==> config.mk <==
export PLATFORM = ihp-sg13g2
export DESIGN_NAME = watch_set_ctrl
export DESIGN_NICKNAME = d
export VERILOG_FILES = /design/src/rtl/watch_set_ctrl.sv
export SDC_FILE = /design/constraint.sdc
export NUM_CORES = 1
export LEC_CHECK = 0
export CAP_MARGIN = 25
export CORE_MARGIN = 18
export CORE_UTILIZATION = 65
export DETAILED_ROUTE_END_ITERATION = 6
export DONT_BUFFER_PORTS = 1
export PLACE_DENSITY = 0.89
export SETUP_SLACK_MARGIN = 0.1
export SLEW_MARGIN = 30
export SYNTH_ARGS = -nofsm -noshare
export SYNTH_HDL_FRONTEND = slang
export SYNTH_SLANG_ARGS = --single-unit
==> constraint.sdc <==
create_clock -name clk -period 6 [get_ports clk]
set_input_delay 0.3 -clock clk [delete_from_list [all_inputs] [get_ports clk]]
set_output_delay 0.3 -clock clk [all_outputs]
set_load 0.02 [all_outputs]
==> src/rtl/watch_set_ctrl.sv <==
// watch_set_ctrl
// Button-driven time-setting controller for the watch timekeeper.
// A mode press copies the running time into shadow registers. The user then
// selects a field and increments it, with calendar-correct wrap. A second
// mode press hands the edited time to the timekeeper through bin_time and a
// one-cycle set_time strobe. If no button is pressed for TIMEOUT_SEC seconds,
// the edit is abandoned and the timekeeper is left untouched.

module watch_set_ctrl #(
    parameter int unsigned TIMEOUT_SEC = 30
) (
    input  logic        clk,
    input  logic        rst,
    input  logic        clk1sec,
    input  logic        btn_mode,
    input  logic        btn_sel,
    input  logic        btn_inc,
    input  logic [47:0] cur_time,
    output logic [47:0] bin_time,
    output logic        set_time,
    output logic        edit_active,
    output logic [2:0]  edit_field,
    output logic [47:0] shadow_time,
    output logic        blink
);

    localparam logic [7:0] TIMEOUT_LIM = 8'(TIMEOUT_SEC);

    localparam logic [2:0] FIELD_YEAR   = 3'd0;
    localparam logic [2:0] FIELD_MONTH  = 3'd1;
    localparam logic [2:0] FIELD_DAY    = 3'd2;
    localparam logic [2:0] FIELD_HOUR   = 3'd3;
    localparam logic [2:0] FIELD_MINUTE = 3'd4;
    localparam logic [2:0] FIELD_SECOND = 3'd5;

    typedef enum logic [1:0] {
        IDLE   = 2'd0,
        EDIT   = 2'd1,
        COMMIT = 2'd2
    } state_t;

    state_t state;
    state_t state_next;

    logic [7:0]  sh_year;
    logic [7:0]  sh_month;
    logic [7:0]  sh_day;
    logic [7:0]  sh_hour;
    logic [7:0]  sh_minute;
    logic [7:0]  sh_second;
    logic [7:0]  nx_year;
    logic [7:0]  nx_month;
    logic [7:0]  nx_day;
    logic [7:0]  nx_hour;
    logic [7:0]  nx_minute;
    logic [7:0]  nx_second;

    logic [2:0]  field_q;
    logic [2:0]  field_next;
    logic [7:0]  idle_cnt;
    logic [7:0]  idle_cnt_next;
    logic [7:0]  idle_cnt_inc;
    logic        blink_q;
    logic        blink_next;
    logic [47:0] bin_q;
    logic [47:0] bin_next;

    logic        any_btn;
    logic        timeout_hit;
    logic        leap;
    logic        day_over;
    logic [7:0]  max_date;
    logic [7:0]  day_clamped;
    logic [7:0]  cur_month;
    logic [7:0]  cur_day;

    // A seconds tick with no button press counts toward the abort; reaching
    // the limit on this tick ends the edit. Any button in the same cycle wins.
    assign any_btn      = btn_mode | btn_sel | btn_inc;
    assign idle_cnt_inc = idle_cnt + 8'd1;
    assign timeout_hit  = clk1sec && !any_btn && (idle_cnt_inc == TIMEOUT_LIM);

    // Leap rule on the raw 8-bit year: divisible by 4 except 100 and 200,
    // with year 0 counting as divisible by 400.
    assign leap = ((sh_year[1:0] == 2'b00) && (sh_year != 8'd100) && (sh_year != 8'd200))
                  || (sh_year == 8'd0);

    // Month length for the shadow month/year; unexpected months fall back to 31.
    always_comb begin
        max_date = 8'd31;
        case (sh_month)
            8'd4, 8'd6, 8'd9, 8'd11: max_date = 8'd30;
            8'd2:                    max_date = leap ? 8'd29 : 8'd28;
            default:                 max_date = 8'd31;
        endcase
    end

    assign day_over    = (sh_day > max_date);
    assign day_clamped = day_over ? max_date : sh_day;

    // Snapshot sanitising so the shadow always starts from a legal month and day.
    assign cur_month = ((cur_time[39:32] == 8'd0) || (cur_time[39:32] > 8'd12)) ? 8'd1 : cur_time[39:32];
    assign cur_day   = (cur_time[31:24] == 8'd0) ? 8'd1 : cur_time[31:24];

    // State register.
    always_ff @(posedge clk or posedge rst) begin
        if (rst) begin
            state <= IDLE;
        end else begin
            state <= state_next;
        end
    end

    // Next-state logic: mode enters and leaves edit, timeout aborts, commit lasts one cycle.
    always_comb begin
        state_next = state;
        case (state)
            IDLE: begin
                if (btn_mode) begin
                    state_next = EDIT;
                end
            end
            EDIT: begin
                if (btn_mode) begin
                    state_next = COMMIT;
                end else if (timeout_hit) begin
                    state_next = IDLE;
                end
            end
            COMMIT: begin
                state_next = IDLE;
            end
            default: begin
                state_next = IDLE;
            end
        endcase
    end

    // Datapath next values: snapshot, field select, increment with wrap, day clamp and commit.
    always_comb begin
        nx_year       = sh_year;
        nx_month      = sh_month;
        nx_day        = sh_day;
        nx_hour       = sh_hour;
        nx_minute     = sh_minute;
        nx_second     = sh_second;
        field_next    = field_q;
        idle_cnt_next = idle_cnt;
        blink_next    = blink_q;
        bin_next      = bin_q;

        case (state)
            IDLE: begin
                if (btn_mode) begin
                    nx_year       = cur_time[47:40];
                    nx_month      = cur_month;
                    nx_day        = cur_day;
                    nx_hour       = cur_time[23:16];
                    nx_minute     = cur_time[15:8];
                    nx_second     = cur_time[7:0];
                    field_next    = FIELD_YEAR;
                    idle_cnt_next = 8'd0;
                    blink_next    = 1'b0;
                end
            end
            EDIT: begin
                if (btn_mode) begin
                    // Loaded here so bin_time is already valid while set_time is high.
                    bin_next      = {sh_year, sh_month, day_clamped, sh_hour, sh_minute, sh_second};
                    idle_cnt_next = 8'd0;
                    blink_next    = 1'b0;
                end else if (btn_sel) begin
                    field_next    = (field_q >= FIELD_SECOND) ? FIELD_YEAR : (field_q + 3'd1);
                    idle_cnt_next = 8'd0;
                end else if (btn_inc) begin
                    idle_cnt_next = 8'd0;
                    case (field_q)
                        FIELD_YEAR:   nx_year   = (sh_year == 8'd255) ? 8'd1 : (sh_year + 8'd1);
                        FIELD_MONTH:  nx_month  = (sh_month >= 8'd12) ? 8'd1 : (sh_month + 8'd1);
                        FIELD_DAY:    nx_day    = (sh_day >= max_date) ? 8'd1 : (sh_day + 8'd1);
                        FIELD_HOUR:   nx_hour   = (sh_hour >= 8'd23) ? 8'd0 : (sh_hour + 8'd1);
                        FIELD_MINUTE: nx_minute = (sh_minute >= 8'd59) ? 8'd0 : (sh_minute + 8'd1);
                        FIELD_SECOND: nx_second = (sh_second >= 8'd59) ? 8'd0 : (sh_second + 8'd1);
                        default:      nx_year   = sh_year;
                    endcase
                end else if (clk1sec) begin
                    if (timeout_hit) begin
                        idle_cnt_next = 8'd0;
                        blink_next    = 1'b0;
                    end else begin
                        idle_cnt_next = idle_cnt_inc;
                        blink_next    = ~blink_q;
                    end
                end
                // An out-of-range day is pulled back before any day increment can act on it.
                if (day_over) begin
                    nx_day = max_date;
                end
            end
            default: begin
                blink_next = 1'b0;
            end
        endcase
    end

    // Datapath registers.
    always_ff @(posedge clk or posedge rst) begin
        if (rst) begin
            sh_year   <= 8'd0;
            sh_month  <= 8'd0;
            sh_day    <= 8'd0;
            sh_hour   <= 8'd0;
            sh_minute <= 8'd0;
            sh_second <= 8'd0;
            field_q   <= 3'd0;
            idle_cnt  <= 8'd0;
            blink_q   <= 1'b0;
            bin_q     <= 48'd0;
        end else begin
            sh_year   <= nx_year;
            sh_month  <= nx_month;
            sh_day    <= nx_day;
            sh_hour   <= nx_hour;
            sh_minute <= nx_minute;
            sh_second <= nx_second;
            field_q   <= field_next;
            idle_cnt  <= idle_cnt_next;
            blink_q   <= blink_next;
            bin_q     <= bin_next;
        end
    end

    assign bin_time    = bin_q;
    assign set_time    = (state == COMMIT);
    assign edit_active = (state == EDIT);
    assign edit_field  = field_q;
    assign shadow_time = {sh_year, sh_month, sh_day, sh_hour, sh_minute, sh_second};
    assign blink       = blink_q;

endmodule
==> report_table.html, run 1 <==
<table>
<tr><th>Metric</th><th>Value</th></tr>
<tr><th colspan="2">Outcome</th></tr>
<tr><td>Run status</td><td>finished, violations left</td></tr>
<tr><td>Violations in the final reports</td><td>fanout limit</td></tr>
<tr><th colspan="2">Critical path</th></tr>
<tr><td>Worst reg2reg path startpoint</td><td>sh_month[2]</td></tr>
<tr><td>CP max FO</td><td>7</td></tr>
<tr><td>Crit path largest cell delay</td><td>0.26 ns</td></tr>
<tr><td>Critical setup path kind</td><td>reg2reg</td></tr>
<tr><td>Element type at the critical path start</td><td>flop</td></tr>
<tr><td>Cell type of the slowest stage on the worst timing path</td><td>sg13g2_a221oi_1</td></tr>
<tr><td>Crit path max-delay family</td><td>compound AO/OA/AOI/OAI gates</td></tr>
<tr><td>Critical path endpoint category</td><td>flop</td></tr>
<tr><td>Critical path data required time</td><td>6.22 ns</td></tr>
<tr><td>First element of the critical path</td><td>sh_month[2]</td></tr>
<tr><td>Buffers and inverters on the worst path</td><td>2</td></tr>
<tr><td>Cell Chain, Critical Path</td><td>buf_1 &gt; nand2b_1 &gt; nor2_2 &gt; a221oi_1 &gt; a21oi_2 &gt; a21oi_2 &gt; buf_1 &gt; mux2_2</td></tr>
<tr><td>Arrival time of data at the critical path endpoint</td><td>2.11 ns</td></tr>
<tr><th colspan="2">Place</th></tr>
<tr><td>Placement Setup Slack</td><td>4.142 ns</td></tr>
<tr><td>Post-DP HPWL</td><td>15560 µm</td></tr>
<tr><td>Cell area reported after detailed placement</td><td>0.009544 mm²</td></tr>
<tr><td>Global placement routability congestion</td><td>0.5538</td></tr>
<tr><td>Count of buffers from port buffering</td><td>0</td></tr>
<tr><td>Cell count after placement</td><td>597</td></tr>
<tr><th colspan="2">STA</th></tr>
<tr><td>Minimum clock period after layout</td><td>1.886 ns</td></tr>
<tr><td>Number of max-fanout violations in the final report</td><td>1</td></tr>
<tr><td>Skew final</td><td>0.007593 ns</td></tr>
<tr><td>Post-route setup slack</td><td>4.114 ns</td></tr>
<tr><td>Fmax</td><td>530.2 MHz</td></tr>
<tr><td>Final Max Slew Viols</td><td>0</td></tr>
<tr><td>Setup Viol. Count Final</td><td>0</td></tr>
<tr><td>Final sum of negative setup slack</td><td>0 ns</td></tr>
<tr><td>Setup repair after global routing missed its margin</td><td>false</td></tr>
<tr><td>Post-route clock period utilization</td><td>31.43%</td></tr>
<tr><td>Hold WS</td><td>0.08964 ns</td></tr>
<tr><td>Actual slew at the worst max-slew pin</td><td>0.3480 ns</td></tr>
<tr><td>Max-slew headroom at the worst pin</td><td>86.12%</td></tr>
<tr><td>Hold Violations, Final</td><td>0</td></tr>
<tr><th colspan="2">CTS</th></tr>
<tr><td>Cts bufs inserted</td><td>17</td></tr>
<tr><td>Htree depth</td><td>4</td></tr>
<tr><td>Clock tree from TritonCTS</td><td>built</td></tr>
<tr><td>Cts-stage hold buffer count</td><td>0</td></tr>
<tr><td>Sink count of the clock tree</td><td>99</td></tr>
<tr><td>Count of instances resized after the clock tree is built</td><td>0</td></tr>
<tr><td>Number of buffers added for setup after CTS</td><td>0</td></tr>
<tr><td>Maximum clock insertion buffer count</td><td>2</td></tr>
<tr><td>Clock latency at the later pin of the worst-skew pair</td><td>0.34 ns</td></tr>
<tr><td>Clock transition at path regs</td><td>0.04 ns</td></tr>
<tr><td>Clock Tree Root</td><td>sg13g2_buf_4</td></tr>
<tr><th colspan="2">Synthesis</th></tr>
<tr><td>Number of synthesis warnings</td><td>1</td></tr>
<tr><td>Synth Register Bits</td><td>99</td></tr>
<tr><td>Most used flip-flop cell after synthesis</td><td>sg13g2_dfrbpq_1</td></tr>
<tr><td>Library cells used by synthesis</td><td>32</td></tr>
<tr><td>Post-Syn Area</td><td>0.009678 mm²</td></tr>
<tr><td>Register area share after synthesis</td><td>50.12%</td></tr>
<tr><td>Post-Synthesis Mean Instance Area</td><td>16.43 µm²</td></tr>
<tr><td>Cell count after synthesis</td><td>589</td></tr>
<tr><th colspan="2">Power and ir drop</th></tr>
<tr><td>Largest vdd supply drop</td><td>3158 µV</td></tr>
<tr><td>Int Power</td><td>1.693 mW</td></tr>
<tr><td>Switching power as a share of total power</td><td>32.73%</td></tr>
<tr><td>Static Leak</td><td>347.6 nW</td></tr>
<tr><td>Power share of the clock group</td><td>14.8%</td></tr>
<tr><td>Power consumption</td><td>2.517 mW</td></tr>
<tr><td>Share of power burned in combinational logic</td><td>21.3%</td></tr>
<tr><td>Cell Pwr Density</td><td>251.1 mW/mm²</td></tr>
<tr><td>Switching power total</td><td>0.8236 mW</td></tr>
<tr><td>Relative contribution of sequential cells to total power</td><td>63.9%</td></tr>
<tr><th colspan="2">Global route</th></tr>
<tr><td>GR Overflow Total</td><td>0</td></tr>
<tr><td>Global-route wire length before repair</td><td>29740 µm</td></tr>
<tr><td>Maximum number of pins on one net before global-route repair</td><td>17</td></tr>
<tr><td>Global router's overall resource usage</td><td>10.46%</td></tr>
<tr><td>Antenna violations before repair</td><td>0</td></tr>
<tr><td>Number of global-route vias before repair</td><td>4167</td></tr>
<tr><th colspan="2">Layout</th></tr>
<tr><td>Area of all placed cells without fillers</td><td>0.01002 mm²</td></tr>
<tr><td>Fraction of layout cells with a size suffix above 1</td><td>4.936%</td></tr>
<tr><td>Antenna diodes</td><td>0</td></tr>
<tr><td>Finished Core Util</td><td>68.23%</td></tr>
<tr><td>Non-filler cells in the finished layout</td><td>628</td></tr>
<tr><td>Synth-to-layout area growth</td><td>3.562%</td></tr>
<tr><td>Net count, final</td><td>671</td></tr>
<tr><th colspan="2">Drt</th></tr>
<tr><td>Mean number of vias per cell</td><td>7.076</td></tr>
<tr><td>Amount of wire on Metal4 after detailed routing</td><td>1056 µm</td></tr>
<tr><td>Drt first-iter violations</td><td>356</td></tr>
<tr><td>Vias</td><td>4444</td></tr>
<tr><td>Highest routing layer actually used</td><td>Metal4</td></tr>
<tr><td>WL final</td><td>19470 µm</td></tr>
<tr><td>Detail Route Metal3 WL</td><td>8528 µm</td></tr>
<tr><td>Drc violations</td><td>0</td></tr>
<tr><td>Number of nets with antenna violations after detailed routing</td><td>0</td></tr>
<tr><td>Routed length on Metal2</td><td>9889 µm</td></tr>
<tr><td>Number of optimization iterations in the first detailed-route pass</td><td>4</td></tr>
<tr><td>Detail-routed net length per standard cell</td><td>31.01 µm</td></tr>
<tr><th colspan="2">Floorplanning</th></tr>
<tr><td>Starting density of the core</td><td>65.88%</td></tr>
<tr><td>Height of the die</td><td>158.0 µm</td></tr>
<tr><td>Standard cell core area</td><td>0.01469 mm²</td></tr>
<tr><td>Std cell rows</td><td>32</td></tr>
<tr><td>Tap Cells</td><td>0</td></tr>
<tr><td>Full die area</td><td>0.02497 mm²</td></tr>
<tr><td>Width of the chip</td><td>158.0 µm</td></tr>
<tr><td>IO Pins</td><td>156</td></tr>
<tr><th colspan="2">Hold path</th></tr>
<tr><td>Hold WC Path Type</td><td>in2reg</td></tr>
<tr><td>Startpoint of the lowest-slack hold path</td><td>cur_time[22]</td></tr>
<tr><th colspan="2">Job</th></tr>
<tr><td>Max Cap Violations</td><td>0</td></tr>
</table>
layout make-up:
type	instances	area [µm²]
clock buffer	17	391.9
clock inverter	13	70.76
fill	684	4667
inverter	42	228.6
multi-input combinational	397	4037
sequential	99	4850
tie	11	79.83
timing repair buffer	49	364.7
power by group through the flow:
stage / registers (mW) / logic (mW) / clock network (mW)
5_1_grt: 1.65 / 0.598 / 0.405
4_1_cts: 1.62 / 0.530 / 0.379
2_1_floorplan: 1.53 / 0.488 / 0
3_3_place_gp: 1.62 / 0.502 / 0
3_5_place_dp: 1.63 / 0.527 / 0
6_report: 1.61 / 0.535 / 0.373
routing by layer:
metal,GRT usage [%],up-vias
Metal4,0.5147,0
Metal1,-,2179
Metal2,27.46,2050
Metal3,15.31,215
Metal5,0,-
flip-flops by register name, indices dropped and copies added (netlist names):
register and flops:
sh_day 8, edit_field 3, state 2, blink 1
sh_minute 8, idle_cnt 8, bin_time 41, sh_year 8
sh_hour 8, sh_second 8, sh_month 4
final timing paths:
| path | slack, ns | depth (start not counted) | to |
|---|---|---|---|
| worst max register to register | 4.11 | 8 | sh_day[1] |
| min in group asynchronous | 0.21 | 1 | state[1] |
| max in group asynchronous | 4.61 | 6 | sh_year[3] |
| worst min register to register | 0.31 | 1 | idle_cnt[7] |
| worst min-delay path | 0.09 | 2 | sh_hour[6] |
| worst max-delay path | 4.11 | 8 | sh_day[1] |
cells in the final DEF (no fill, tap or decap), drive strengths merged:
cell type and n:
a21o 9, a21oi 40, a221oi 3, a22oi 33, and2 16, and3 4, buf 65, dfrbpq 99
dlygate4sd3 1, inv 55, mux2 36, nand2 40, nand2b 9, nand3 22, nand4 4, nor2 36
nor2b 14, nor3 21, nor4 7, o21ai 84, or2 12, or3 3, or4 4, tielo 11
kinds of logic (layout without fill, tap and decap cells):
logic type,Yosys count,after routing,share of synthesized area (%)
AO/OA/AOI/OAI,169,169,17.12
buffers and inverters,92,121,8.100
flip-flops,99,99,50.12
multiplexers,36,36,6.844
other,1,11,0.07500
AND/OR/NAND/NOR,192,192,17.74
worst register-to-register path: cells and delay by family (launching register included):
kind | cells | stage delay [ns]
AND/OR/NAND/NOR | 2 | 0.25
multiplexers | 1 | 0.21
flip-flops | 1 | 0.23
buffers and inverters | 2 | 0.42
AO/OA/AOI/OAI | 3 | 0.65
Yosys cell counts (11+ instances only):
cell type / instances / area (µm²)
sg13g2_a21oi_1: 37 / 335.7
sg13g2_a22oi_1: 33 / 358.0
sg13g2_and2_1: 16 / 145.2
sg13g2_buf_1: 30 / 217.7
sg13g2_dfrbpq_1: 99 / 4850
sg13g2_inv_1: 42 / 228.6
sg13g2_mux2_1: 31 / 562.5
sg13g2_nand2_1: 40 / 290.3
sg13g2_nand3_1: 22 / 199.6
sg13g2_nor2_1: 35 / 254.0
sg13g2_nor2b_1: 14 / 127.0
sg13g2_nor3_1: 20 / 181.4
sg13g2_o21ai_1: 84 / 762.0
sg13g2_or2_1: 11 / 99.79
No activity file was read; power rests on OpenSTA's default activity.
==> run 2: changes to the inputs <==
--- a/config.mk
+++ b/config.mk
@@ -7,10 +7,10 @@
 export LEC_CHECK = 0
 export CAP_MARGIN = 25
 export CORE_MARGIN = 18
-export CORE_UTILIZATION = 65
+export CORE_UTILIZATION = 56
 export DETAILED_ROUTE_END_ITERATION = 6
 export DONT_BUFFER_PORTS = 1
-export PLACE_DENSITY = 0.89
+export PLACE_DENSITY = 0.82
 export SETUP_SLACK_MARGIN = 0.1
 export SLEW_MARGIN = 30
 export SYNTH_ARGS = -nofsm -noshare
==> constraint.sdc (replaced) <==
create_clock -name clk -period 1.55 [get_ports clk]
set_input_delay 0.0775 -clock clk [delete_from_list [all_inputs] [get_ports clk]]
set_output_delay 0.0775 -clock clk [all_outputs]
set_load 0.02 [all_outputs]
==> report_table.html, run 2 (synthesis results as in run 1) <==
<table>
<tr><th>Metric</th><th>Value</th></tr>
<tr><th colspan="2">Outcome</th></tr>
<tr><td>Run status</td><td>finished, violations left</td></tr>
<tr><td>Violations in the final reports</td><td>fanout limit</td></tr>
<tr><th colspan="2">Critical path</th></tr>
<tr><td>Element type at the critical path start</td><td>flop</td></tr>
<tr><td>Critical path endpoint category</td><td>flop</td></tr>
<tr><td>Cell type of the slowest stage on the worst timing path</td><td>sg13g2_dfrbpq_1</td></tr>
<tr><td>CP max FO</td><td>8 (+1)</td></tr>
<tr><td>Arrival time of data at the critical path endpoint</td><td>1.58 ns (-0.53 ns)</td></tr>
<tr><td>Cell Chain, Critical Path</td><td>inv_1 &gt; nand2_1 &gt; buf_2 &gt; or4_1 &gt; buf_1 &gt; nor3_1 &gt; a22oi_1 &gt; o21ai_1</td></tr>
<tr><td>Critical path data required time</td><td>1.74 ns (-4.48 ns)</td></tr>
<tr><td>Critical setup path kind</td><td>reg2reg</td></tr>
<tr><td>First element of the critical path</td><td>state[1]</td></tr>
<tr><td>Worst reg2reg path startpoint</td><td>state[1]</td></tr>
<tr><td>Crit path largest cell delay</td><td>0.24 ns (-0.02 ns)</td></tr>
<tr><th colspan="2">Global route</th></tr>
<tr><td>Antenna violations before repair</td><td>0 (unchanged)</td></tr>
<tr><td>Maximum number of pins on one net before global-route repair</td><td>17 (unchanged)</td></tr>
<tr><td>GR Overflow Total</td><td>0 (unchanged)</td></tr>
<tr><td>Global-route wire length before repair</td><td>33070 µm (+11%)</td></tr>
<tr><td>Number of global-route vias before repair</td><td>4699 (+13%)</td></tr>
<tr><td>Global router's overall resource usage</td><td>10.24% (-0.22 points)</td></tr>
<tr><th colspan="2">CTS</th></tr>
<tr><td>Clock Tree Root</td><td>sg13g2_buf_4</td></tr>
<tr><td>Maximum clock insertion buffer count</td><td>2 (unchanged)</td></tr>
<tr><td>Clock latency at the later pin of the worst-skew pair</td><td>0.33 ns (about the same)</td></tr>
<tr><td>Clock transition at path regs</td><td>0.04 ns (about the same)</td></tr>
<tr><td>Cts bufs inserted</td><td>17 (unchanged)</td></tr>
<tr><td>Htree depth</td><td>4 (unchanged)</td></tr>
<tr><td>Clock tree from TritonCTS</td><td>built</td></tr>
<tr><td>Sink count of the clock tree</td><td>99 (unchanged)</td></tr>
<tr><th colspan="2">Drt</th></tr>
<tr><td>Vias</td><td>4885 (+9.9%)</td></tr>
<tr><td>Drc violations</td><td>0 (unchanged)</td></tr>
<tr><td>WL final</td><td>21830 µm (+12%)</td></tr>
<tr><td>Routed length on Metal2</td><td>11220 µm (+13%)</td></tr>
<tr><td>Amount of wire on Metal4 after detailed routing</td><td>1274 µm (+21%)</td></tr>
<tr><td>Mean number of vias per cell</td><td>6.813 (-3.7%)</td></tr>
<tr><td>Number of nets with antenna violations after detailed routing</td><td>0 (unchanged)</td></tr>
<tr><td>Detail Route Metal3 WL</td><td>9338 µm (+9.5%)</td></tr>
<tr><td>Detail-routed net length per standard cell</td><td>30.45 µm (-1.8%)</td></tr>
<tr><td>Number of optimization iterations in the first detailed-route pass</td><td>4 (unchanged)</td></tr>
<tr><td>Drt first-iter violations</td><td>381 (+7.0%)</td></tr>
<tr><th colspan="2">Power and ir drop</th></tr>
<tr><td>Relative contribution of sequential cells to total power</td><td>59.8% (-4.1 points)</td></tr>
<tr><td>Power share of the clock group</td><td>14.4% (-0.4 points)</td></tr>
<tr><td>Power consumption</td><td>10.10 mW (+300%)</td></tr>
<tr><td>Int Power</td><td>6.760 mW (+300%)</td></tr>
<tr><td>Cell Pwr Density</td><td>906.3 mW/mm² (+260%)</td></tr>
<tr><td>Switching power as a share of total power</td><td>33.09% (+0.36 points)</td></tr>
<tr><td>Static Leak</td><td>441.9 nW (+27%)</td></tr>
<tr><td>Largest vdd supply drop</td><td>19210 µV (+510%)</td></tr>
<tr><td>Switching power total</td><td>3.343 mW (+310%)</td></tr>
<tr><td>Share of power burned in combinational logic</td><td>25.9% (+4.6 points)</td></tr>
<tr><th colspan="2">Layout</th></tr>
<tr><td>Antenna diodes</td><td>0 (unchanged)</td></tr>
<tr><td>Non-filler cells in the finished layout</td><td>717 (+14%)</td></tr>
<tr><td>Largest register FFs</td><td>41 (unchanged)</td></tr>
<tr><td>Leading cell type in the layout, fill and taps excluded</td><td>sg13g2_dfrbpq_1</td></tr>
<tr><td>Net count, final</td><td>760 (+13%)</td></tr>
<tr><td>Fraction of layout cells with a size suffix above 1</td><td>7.392% (+2.5 points)</td></tr>
<tr><td>Synth-to-layout area growth</td><td>15.19%</td></tr>
<tr><td>Top library cells by usage in the layout, fill and taps aside</td><td>sg13g2_dfrbpq_1 (98), sg13g2_o21ai_1 (84), sg13g2_buf_1 (80)</td></tr>
<tr><td>Finished Core Util</td><td>66.19% (-2.0 points)</td></tr>
<tr><th colspan="2">STA</th></tr>
<tr><td>Fmax</td><td>719.9 MHz (+36%)</td></tr>
<tr><td>Setup Viol. Count Final</td><td>0 (unchanged)</td></tr>
<tr><td>Number of max-fanout violations in the final report</td><td>1 (unchanged)</td></tr>
<tr><td>Minimum clock period after layout</td><td>1.389 ns (-0.4969 ns)</td></tr>
<tr><td>Final Max Slew Viols</td><td>0 (unchanged)</td></tr>
<tr><td>Skew final</td><td>0.006063 ns (-0.001529 ns)</td></tr>
<tr><td>Hold Violations, Final</td><td>0 (unchanged)</td></tr>
<tr><td>Final sum of negative setup slack</td><td>0 ns (unchanged)</td></tr>
<tr><td>Actual slew at the worst max-slew pin</td><td>0.3409 ns (-0.007119 ns)</td></tr>
<tr><td>Max-slew headroom at the worst pin</td><td>86.40% (+0.28 points)</td></tr>
<tr><td>Post-route clock period utilization</td><td>89.62% (+58 points)</td></tr>
<tr><td>Setup repair after global routing missed its margin</td><td>false</td></tr>
<tr><th colspan="2">Floorplanning</th></tr>
<tr><td>Height of the die</td><td>167.5 µm (+6.0%)</td></tr>
<tr><td>IO Pins</td><td>156 (unchanged)</td></tr>
<tr><td>Std cell rows</td><td>34 (+6.3%)</td></tr>
<tr><td>Standard cell core area</td><td>0.01684 mm² (+15%)</td></tr>
<tr><td>Tap Cells</td><td>0 (unchanged)</td></tr>
<tr><td>Width of the chip</td><td>167.5 µm (+6.0%)</td></tr>
<tr><td>Full die area</td><td>0.02804 mm² (+12%)</td></tr>
<tr><td>Starting density of the core</td><td>57.47% (-8.4 points)</td></tr>
<tr><th colspan="2">Job</th></tr>
<tr><td>Max Cap Violations</td><td>0 (unchanged)</td></tr>
<tr><th colspan="2">Hold path</th></tr>
<tr><td>Startpoint of the lowest-slack hold path</td><td>btn_inc</td></tr>
<tr><td>Hold WC Path Type</td><td>in2reg</td></tr>
<tr><th colspan="2">Place</th></tr>
<tr><td>Post-DP HPWL</td><td>16060 µm (+3.2%)</td></tr>
<tr><td>Global placement routability congestion</td><td>0.5614 (+1.4%)</td></tr>
<tr><td>Count of buffers from port buffering</td><td>0 (unchanged)</td></tr>
<tr><td>Cell count after placement</td><td>626 (+4.9%)</td></tr>
</table>
run 2: worst paths after layout:
path / endpoint / slack [ns] / depth (start not counted)
hold reg to reg: idle_cnt[7] / 0.30 / 1
setup reg to reg: sh_hour[4] / 0.16 / 8
max in group asynchronous: bin_time[25] / 0.66 / 4
setup / recovery: sh_hour[4] / 0.16 / 8
hold / removal: blink / 0.02 / 5
min in group asynchronous: sh_minute[0] / 0.35 / 2
run 2: timing repair:
item,4_1_cts,5_1_grt
hold buffers,46,0
resized for setup,0,15
setup buffers,1,14
hold endpoints to repair,49,0
endpoints found under the setup margin,5,49
pin swaps,2,6
run 2: worst max-delay path: cells and delay by family (launching register included):
kind / cells / cell delay (ns)
AND/OR/NAND/NOR: 3 / 0.47
buffers and inverters: 3 / 0.32
AO/OA/AOI/OAI: 2 / 0.21
flip-flops: 1 / 0.24
run 2: cell type report:
type / count / area (µm²)
clock buffer: 17 / 391.9
clock inverter: 13 / 70.76
fill: 749 / 5694
inverter: 42 / 232.2
multi-input combinational: 397 / 4075
sequential: 99 / 4852
tie: 11 / 79.83
timing repair buffer: 138 / 1446
run 2: through the flow:
| stage | setup WS, ns | instance area [µm²] | hold WS (ns) |
|---|---|---|---|
| floorplan | 0.1658 | 9752 | 0.1990 |
| global placement | 0.1613 | 9771 | 0.1494 |
| detailed placement | 0.04478 | 9771 | 0.1429 |
| CTS | 0.1000 | 10990 | 0.002818 |
| global route | 0.09096 | 11150 | 0.02744 |
| finish | 0.1609 | 11150 | 0.02350 |
run 2: power by group through the flow:
stage	combinational, mW	sequential, mW	clock, mW
2_1_floorplan	1.89	5.89	0
3_3_place_gp	2.29	6.05	0
3_5_place_dp	2.38	6.09	0
4_1_cts	2.48	6.05	1.48
5_1_grt	2.88	6.17	1.57
6_report	2.61	6.04	1.45
run 2: per-layer routing:
| layer | GRT usage [%] | part of all wire, % |
|---|---|---|
| Metal2 | 26.44 | 51 |
| Metal3 | 15.08 | 43 |
| Metal4 | 0.9782 | 5.8 |
| Metal5 | 0 | 0 |
==> run 3: changes to the inputs <==
--- a/config.mk
+++ b/config.mk
@@ -6,13 +6,15 @@
 export NUM_CORES = 1
 export LEC_CHECK = 0
 export CAP_MARGIN = 25
-export CORE_MARGIN = 18
+export CORE_MARGIN = 25
 export CORE_UTILIZATION = 56
 export DETAILED_ROUTE_END_ITERATION = 6
 export DONT_BUFFER_PORTS = 1
 export PLACE_DENSITY = 0.82
+export RECOVER_POWER = 25
 export SETUP_SLACK_MARGIN = 0.1
 export SLEW_MARGIN = 30
 export SYNTH_ARGS = -nofsm -noshare
 export SYNTH_HDL_FRONTEND = slang
 export SYNTH_SLANG_ARGS = --single-unit
+export TNS_END_PERCENT = 30
==> report_table.html, run 3 (synthesis results as in run 1) <==
<table>
<tr><th>Metric</th><th>Value</th></tr>
<tr><th colspan="2">Critical path</th></tr>
<tr><td>Worst reg2reg path startpoint</td><td>sh_month[2]</td></tr>
<tr><td>Critical setup path kind</td><td>reg2reg</td></tr>
<tr><td>Critical path data required time</td><td>1.77 ns (+0.03 ns)</td></tr>
<tr><td>Reg2reg path depth</td><td>8 (unchanged)</td></tr>
<tr><td>Element type at the critical path start</td><td>flop</td></tr>
<tr><td>Arrival time of data at the critical path endpoint</td><td>1.60 ns (+0.02 ns)</td></tr>
<tr><td>Cell type of the slowest stage on the worst timing path</td><td>sg13g2_dfrbpq_1</td></tr>
<tr><td>Cell Chain, Critical Path</td><td>nand2b_2 &gt; nor2_2 &gt; a221oi_1 &gt; buf_1 &gt; nor4_2 &gt; o21ai_1 &gt; a22oi_1 &gt; mux2_2</td></tr>
<tr><td>Setup slack of the worst register-to-register path</td><td>0.17 ns (about the same)</td></tr>
<tr><td>R2R Path End</td><td>sh_day[1]</td></tr>
<tr><td>First element of the critical path</td><td>sh_month[2]</td></tr>
<tr><td>Buffers and inverters on the worst path</td><td>1 (-2)</td></tr>
<tr><td>Crit path max-delay family</td><td>compound AO/OA/AOI/OAI gates</td></tr>
<tr><td>CP max FO</td><td>7 (-1)</td></tr>
<tr><td>Critical path endpoint category</td><td>flop</td></tr>
<tr><td>Crit path largest cell delay</td><td>0.25 ns (about the same)</td></tr>
<tr><th colspan="2">Drt</th></tr>
<tr><td>WL final</td><td>22570 µm (+3.4%)</td></tr>
<tr><td>Vias</td><td>4743 (-2.9%)</td></tr>
<tr><td>Highest routing layer actually used</td><td>Metal5</td></tr>
<tr><td>Drc violations</td><td>0 (unchanged)</td></tr>
<tr><td>Number of nets with antenna violations after detailed routing</td><td>0 (unchanged)</td></tr>
<tr><td>Drt first-iter violations</td><td>288 (-24%)</td></tr>
<tr><td>Number of optimization iterations in the first detailed-route pass</td><td>4 (unchanged)</td></tr>
<tr><td>Routed length on Metal2</td><td>11850 µm (+5.6%)</td></tr>
<tr><td>Mean number of vias per cell</td><td>6.718 (-1.4%)</td></tr>
<tr><td>Detail Route Metal3 WL</td><td>9696 µm (+3.8%)</td></tr>
<tr><td>Detail-routed net length per standard cell</td><td>31.96 µm (+5.0%)</td></tr>
<tr><td>Amount of wire on Metal4 after detailed routing</td><td>1003 µm (-21%)</td></tr>
<tr><th colspan="2">Power and ir drop</th></tr>
<tr><td>Static Leak</td><td>430.3 nW (-2.6%)</td></tr>
<tr><td>Power consumption</td><td>10.05 mW (-0.53%)</td></tr>
<tr><td>Cell Pwr Density</td><td>907.5 mW/mm² (+0.13%)</td></tr>
<tr><td>Largest vdd supply drop</td><td>9310 µV (-52%)</td></tr>
<tr><th colspan="2">Global route</th></tr>
<tr><td>Maximum number of pins on one net before global-route repair</td><td>17 (unchanged)</td></tr>
<tr><td>Global-route wire length before repair</td><td>34070 µm (+3.0%)</td></tr>
<tr><td>Antenna violations before repair</td><td>0 (unchanged)</td></tr>
<tr><td>Number of global-route vias before repair</td><td>4612 (-1.9%)</td></tr>
<tr><td>GR Overflow Total</td><td>0 (unchanged)</td></tr>
<tr><td>Global router's overall resource usage</td><td>9.011% (-1.2 points)</td></tr>
<tr><th colspan="2">Floorplanning</th></tr>
<tr><td>Full die area</td><td>0.03293 mm² (+17%)</td></tr>
<tr><td>Height of the die</td><td>181.5 µm (+8.4%)</td></tr>
<tr><td>Starting density of the core</td><td>57.68% (+0.21 points)</td></tr>
<tr><td>IO Pins</td><td>156 (unchanged)</td></tr>
<tr><td>Tap Cells</td><td>0 (unchanged)</td></tr>
<tr><td>Standard cell core area</td><td>0.01678 mm² (-0.37%)</td></tr>
<tr><td>Std cell rows</td><td>34 (unchanged)</td></tr>
<tr><td>Width of the chip</td><td>181.5 µm (+8.4%)</td></tr>
<tr><th colspan="2">Layout</th></tr>
<tr><td>Fraction of layout cells with a size suffix above 1</td><td>6.374% (-1.0 points)</td></tr>
<tr><td>Non-filler cells in the finished layout</td><td>706 (-1.5%)</td></tr>
<tr><td>Finished Core Util</td><td>66.00% (-0.19 points)</td></tr>
<tr><td>Area of all placed cells without fillers</td><td>0.01108 mm² (-0.65%)</td></tr>
<tr><td>Largest register FFs</td><td>41 (unchanged)</td></tr>
<tr><td>Count of fill cells added during filler insertion</td><td>800 (+6.8%)</td></tr>
<tr><td>Top library cells by usage in the layout, fill and taps aside</td><td>sg13g2_dfrbpq_1 (99), sg13g2_o21ai_1 (84), sg13g2_buf_1 (72)</td></tr>
<tr><td>Antenna diodes</td><td>0 (unchanged)</td></tr>
<tr><td>Net count, final</td><td>749 (-1.4%)</td></tr>
<tr><td>Synth-to-layout area growth</td><td>14.44%</td></tr>
<tr><td>Leading cell type in the layout, fill and taps excluded</td><td>sg13g2_dfrbpq_1</td></tr>
<tr><th colspan="2">Job</th></tr>
<tr><td>Max Cap Violations</td><td>0 (unchanged)</td></tr>
<tr><th colspan="2">Place</th></tr>
<tr><td>Post-DP HPWL</td><td>17560 µm (+9.4%)</td></tr>
<tr><td>Count of buffers from port buffering</td><td>0 (unchanged)</td></tr>
<tr><td>Placement Setup Slack</td><td>0.1518 ns (+0.1070 ns)</td></tr>
<tr><td>Cell count after placement</td><td>625 (-0.16%)</td></tr>
<tr><td>Global placement routability congestion</td><td>0.5616 (about the same)</td></tr>
<tr><td>Cell area reported after detailed placement</td><td>0.009754 mm² (-0.17%)</td></tr>
<tr><th colspan="2">STA</th></tr>
<tr><td>Skew final</td><td>0.005004 ns (-0.001060 ns)</td></tr>
<tr><td>Final Max Slew Viols</td><td>0 (unchanged)</td></tr>
<tr><td>Setup Viol. Count Final</td><td>0 (unchanged)</td></tr>
<tr><td>Post-route clock period utilization</td><td>88.86% (-0.76 points)</td></tr>
<tr><td>Hold WS</td><td>0.03238 ns (+0.008883 ns)</td></tr>
<tr><td>Setup repair after global routing missed its margin</td><td>true</td></tr>
<tr><td>Max-slew headroom at the worst pin</td><td>87.05% (+0.64 points)</td></tr>
<tr><td>Actual slew at the worst max-slew pin</td><td>0.3247 ns (-0.01616 ns)</td></tr>
<tr><td>Post-route setup slack</td><td>0.1726 ns (+0.01176 ns)</td></tr>
<tr><td>Fmax</td><td>726.0 MHz (+0.85%)</td></tr>
<tr><td>Minimum clock period after layout</td><td>1.377 ns (-0.01176 ns)</td></tr>
<tr><td>Final sum of negative setup slack</td><td>0 ns (unchanged)</td></tr>
<tr><td>Number of max-fanout violations in the final report</td><td>1 (unchanged)</td></tr>
<tr><td>Hold Violations, Final</td><td>0 (unchanged)</td></tr>
<tr><th colspan="2">CTS</th></tr>
<tr><td>Clock transition at path regs</td><td>0.04 ns (about the same)</td></tr>
<tr><td>Clock latency at the later pin of the worst-skew pair</td><td>0.33 ns (about the same)</td></tr>
<tr><td>Clock Tree Root</td><td>sg13g2_buf_4</td></tr>
<tr><td>Clock tree from TritonCTS</td><td>built</td></tr>
<tr><td>Maximum clock insertion buffer count</td><td>2 (unchanged)</td></tr>
<tr><td>Sink count of the clock tree</td><td>99 (unchanged)</td></tr>
<tr><td>Htree depth</td><td>4 (unchanged)</td></tr>
<tr><td>Cts bufs inserted</td><td>17 (unchanged)</td></tr>
<tr><th colspan="2">Hold path</th></tr>
<tr><td>Hold WC Path Type</td><td>in2reg</td></tr>
<tr><td>Worst Hold Path Cells</td><td>3 (-2)</td></tr>
<tr><td>Startpoint of the lowest-slack hold path</td><td>cur_time[26]</td></tr>
<tr><td>Capture endpoint of the worst hold path</td><td>sh_day[2]</td></tr>
<tr><th colspan="2">Outcome</th></tr>
<tr><td>Run status</td><td>finished, violations left</td></tr>
<tr><td>Violations in the final reports</td><td>fanout limit</td></tr>
</table>
## run 3: cell types whose count changed in the layout (fill, tap and decap cells not counted), sizes merged
cell / before / now
buf: 109 / 96
dlygate4sd3: 46 / 48
## run 3: how the worst max path moves through the flow
stage / slack (ns) / cells after the start / to
final: 0.17 / 8 / sh_day[1]
after global routing: 0.03 / 8 / sh_second[5]
after CTS: 0.11 / 6 / blink
after detailed placement: 0.15 / 8 / sh_day[1]
after global placement: 0.19 / 6 / sh_year[5]
after floorplan: 0.17 / 8 / sh_day[1]
## run 3: power breakdown
part	total, mW	switching [mW]	internal, mW
logic	2.55	1.51	1.04
registers	6.05	1.18	4.87
clock network	1.44	0.640	0.804
## run 3: timing repair
item                                    4_1_cts  5_1_grt
resized for setup                             0       10
hold buffers                                 46        2
setup buffers                                 0        3
endpoints found under the setup margin        0       40
endpoints found under the hold margin        47        2
## run 3: tightest hold or removal path, stage by stage
cell and delay, ns:
sg13g2_o21ai_1 0.08, sg13g2_o21ai_1 0.06, sg13g2_a21o_1 0.11
## run 3: final cells by class
cell class	count	area, µm²	area share, %
sequential	99	4850	43.79
inverter	42	228.6	2.064
tie	11	79.83	0.7208
clock buffer	17	391.9	3.539
clock inverter	13	70.76	0.6389
timing repair buffer	127	1370	12.37
multi-input combinational	397	4084	36.88
## run 3: per-layer routing
layer,vias up,GRT usage [%]
Metal1,2326,-
Metal2,2229,23.38
Metal3,186,13.60
Metal4,2,0.1611
Metal5,-,0
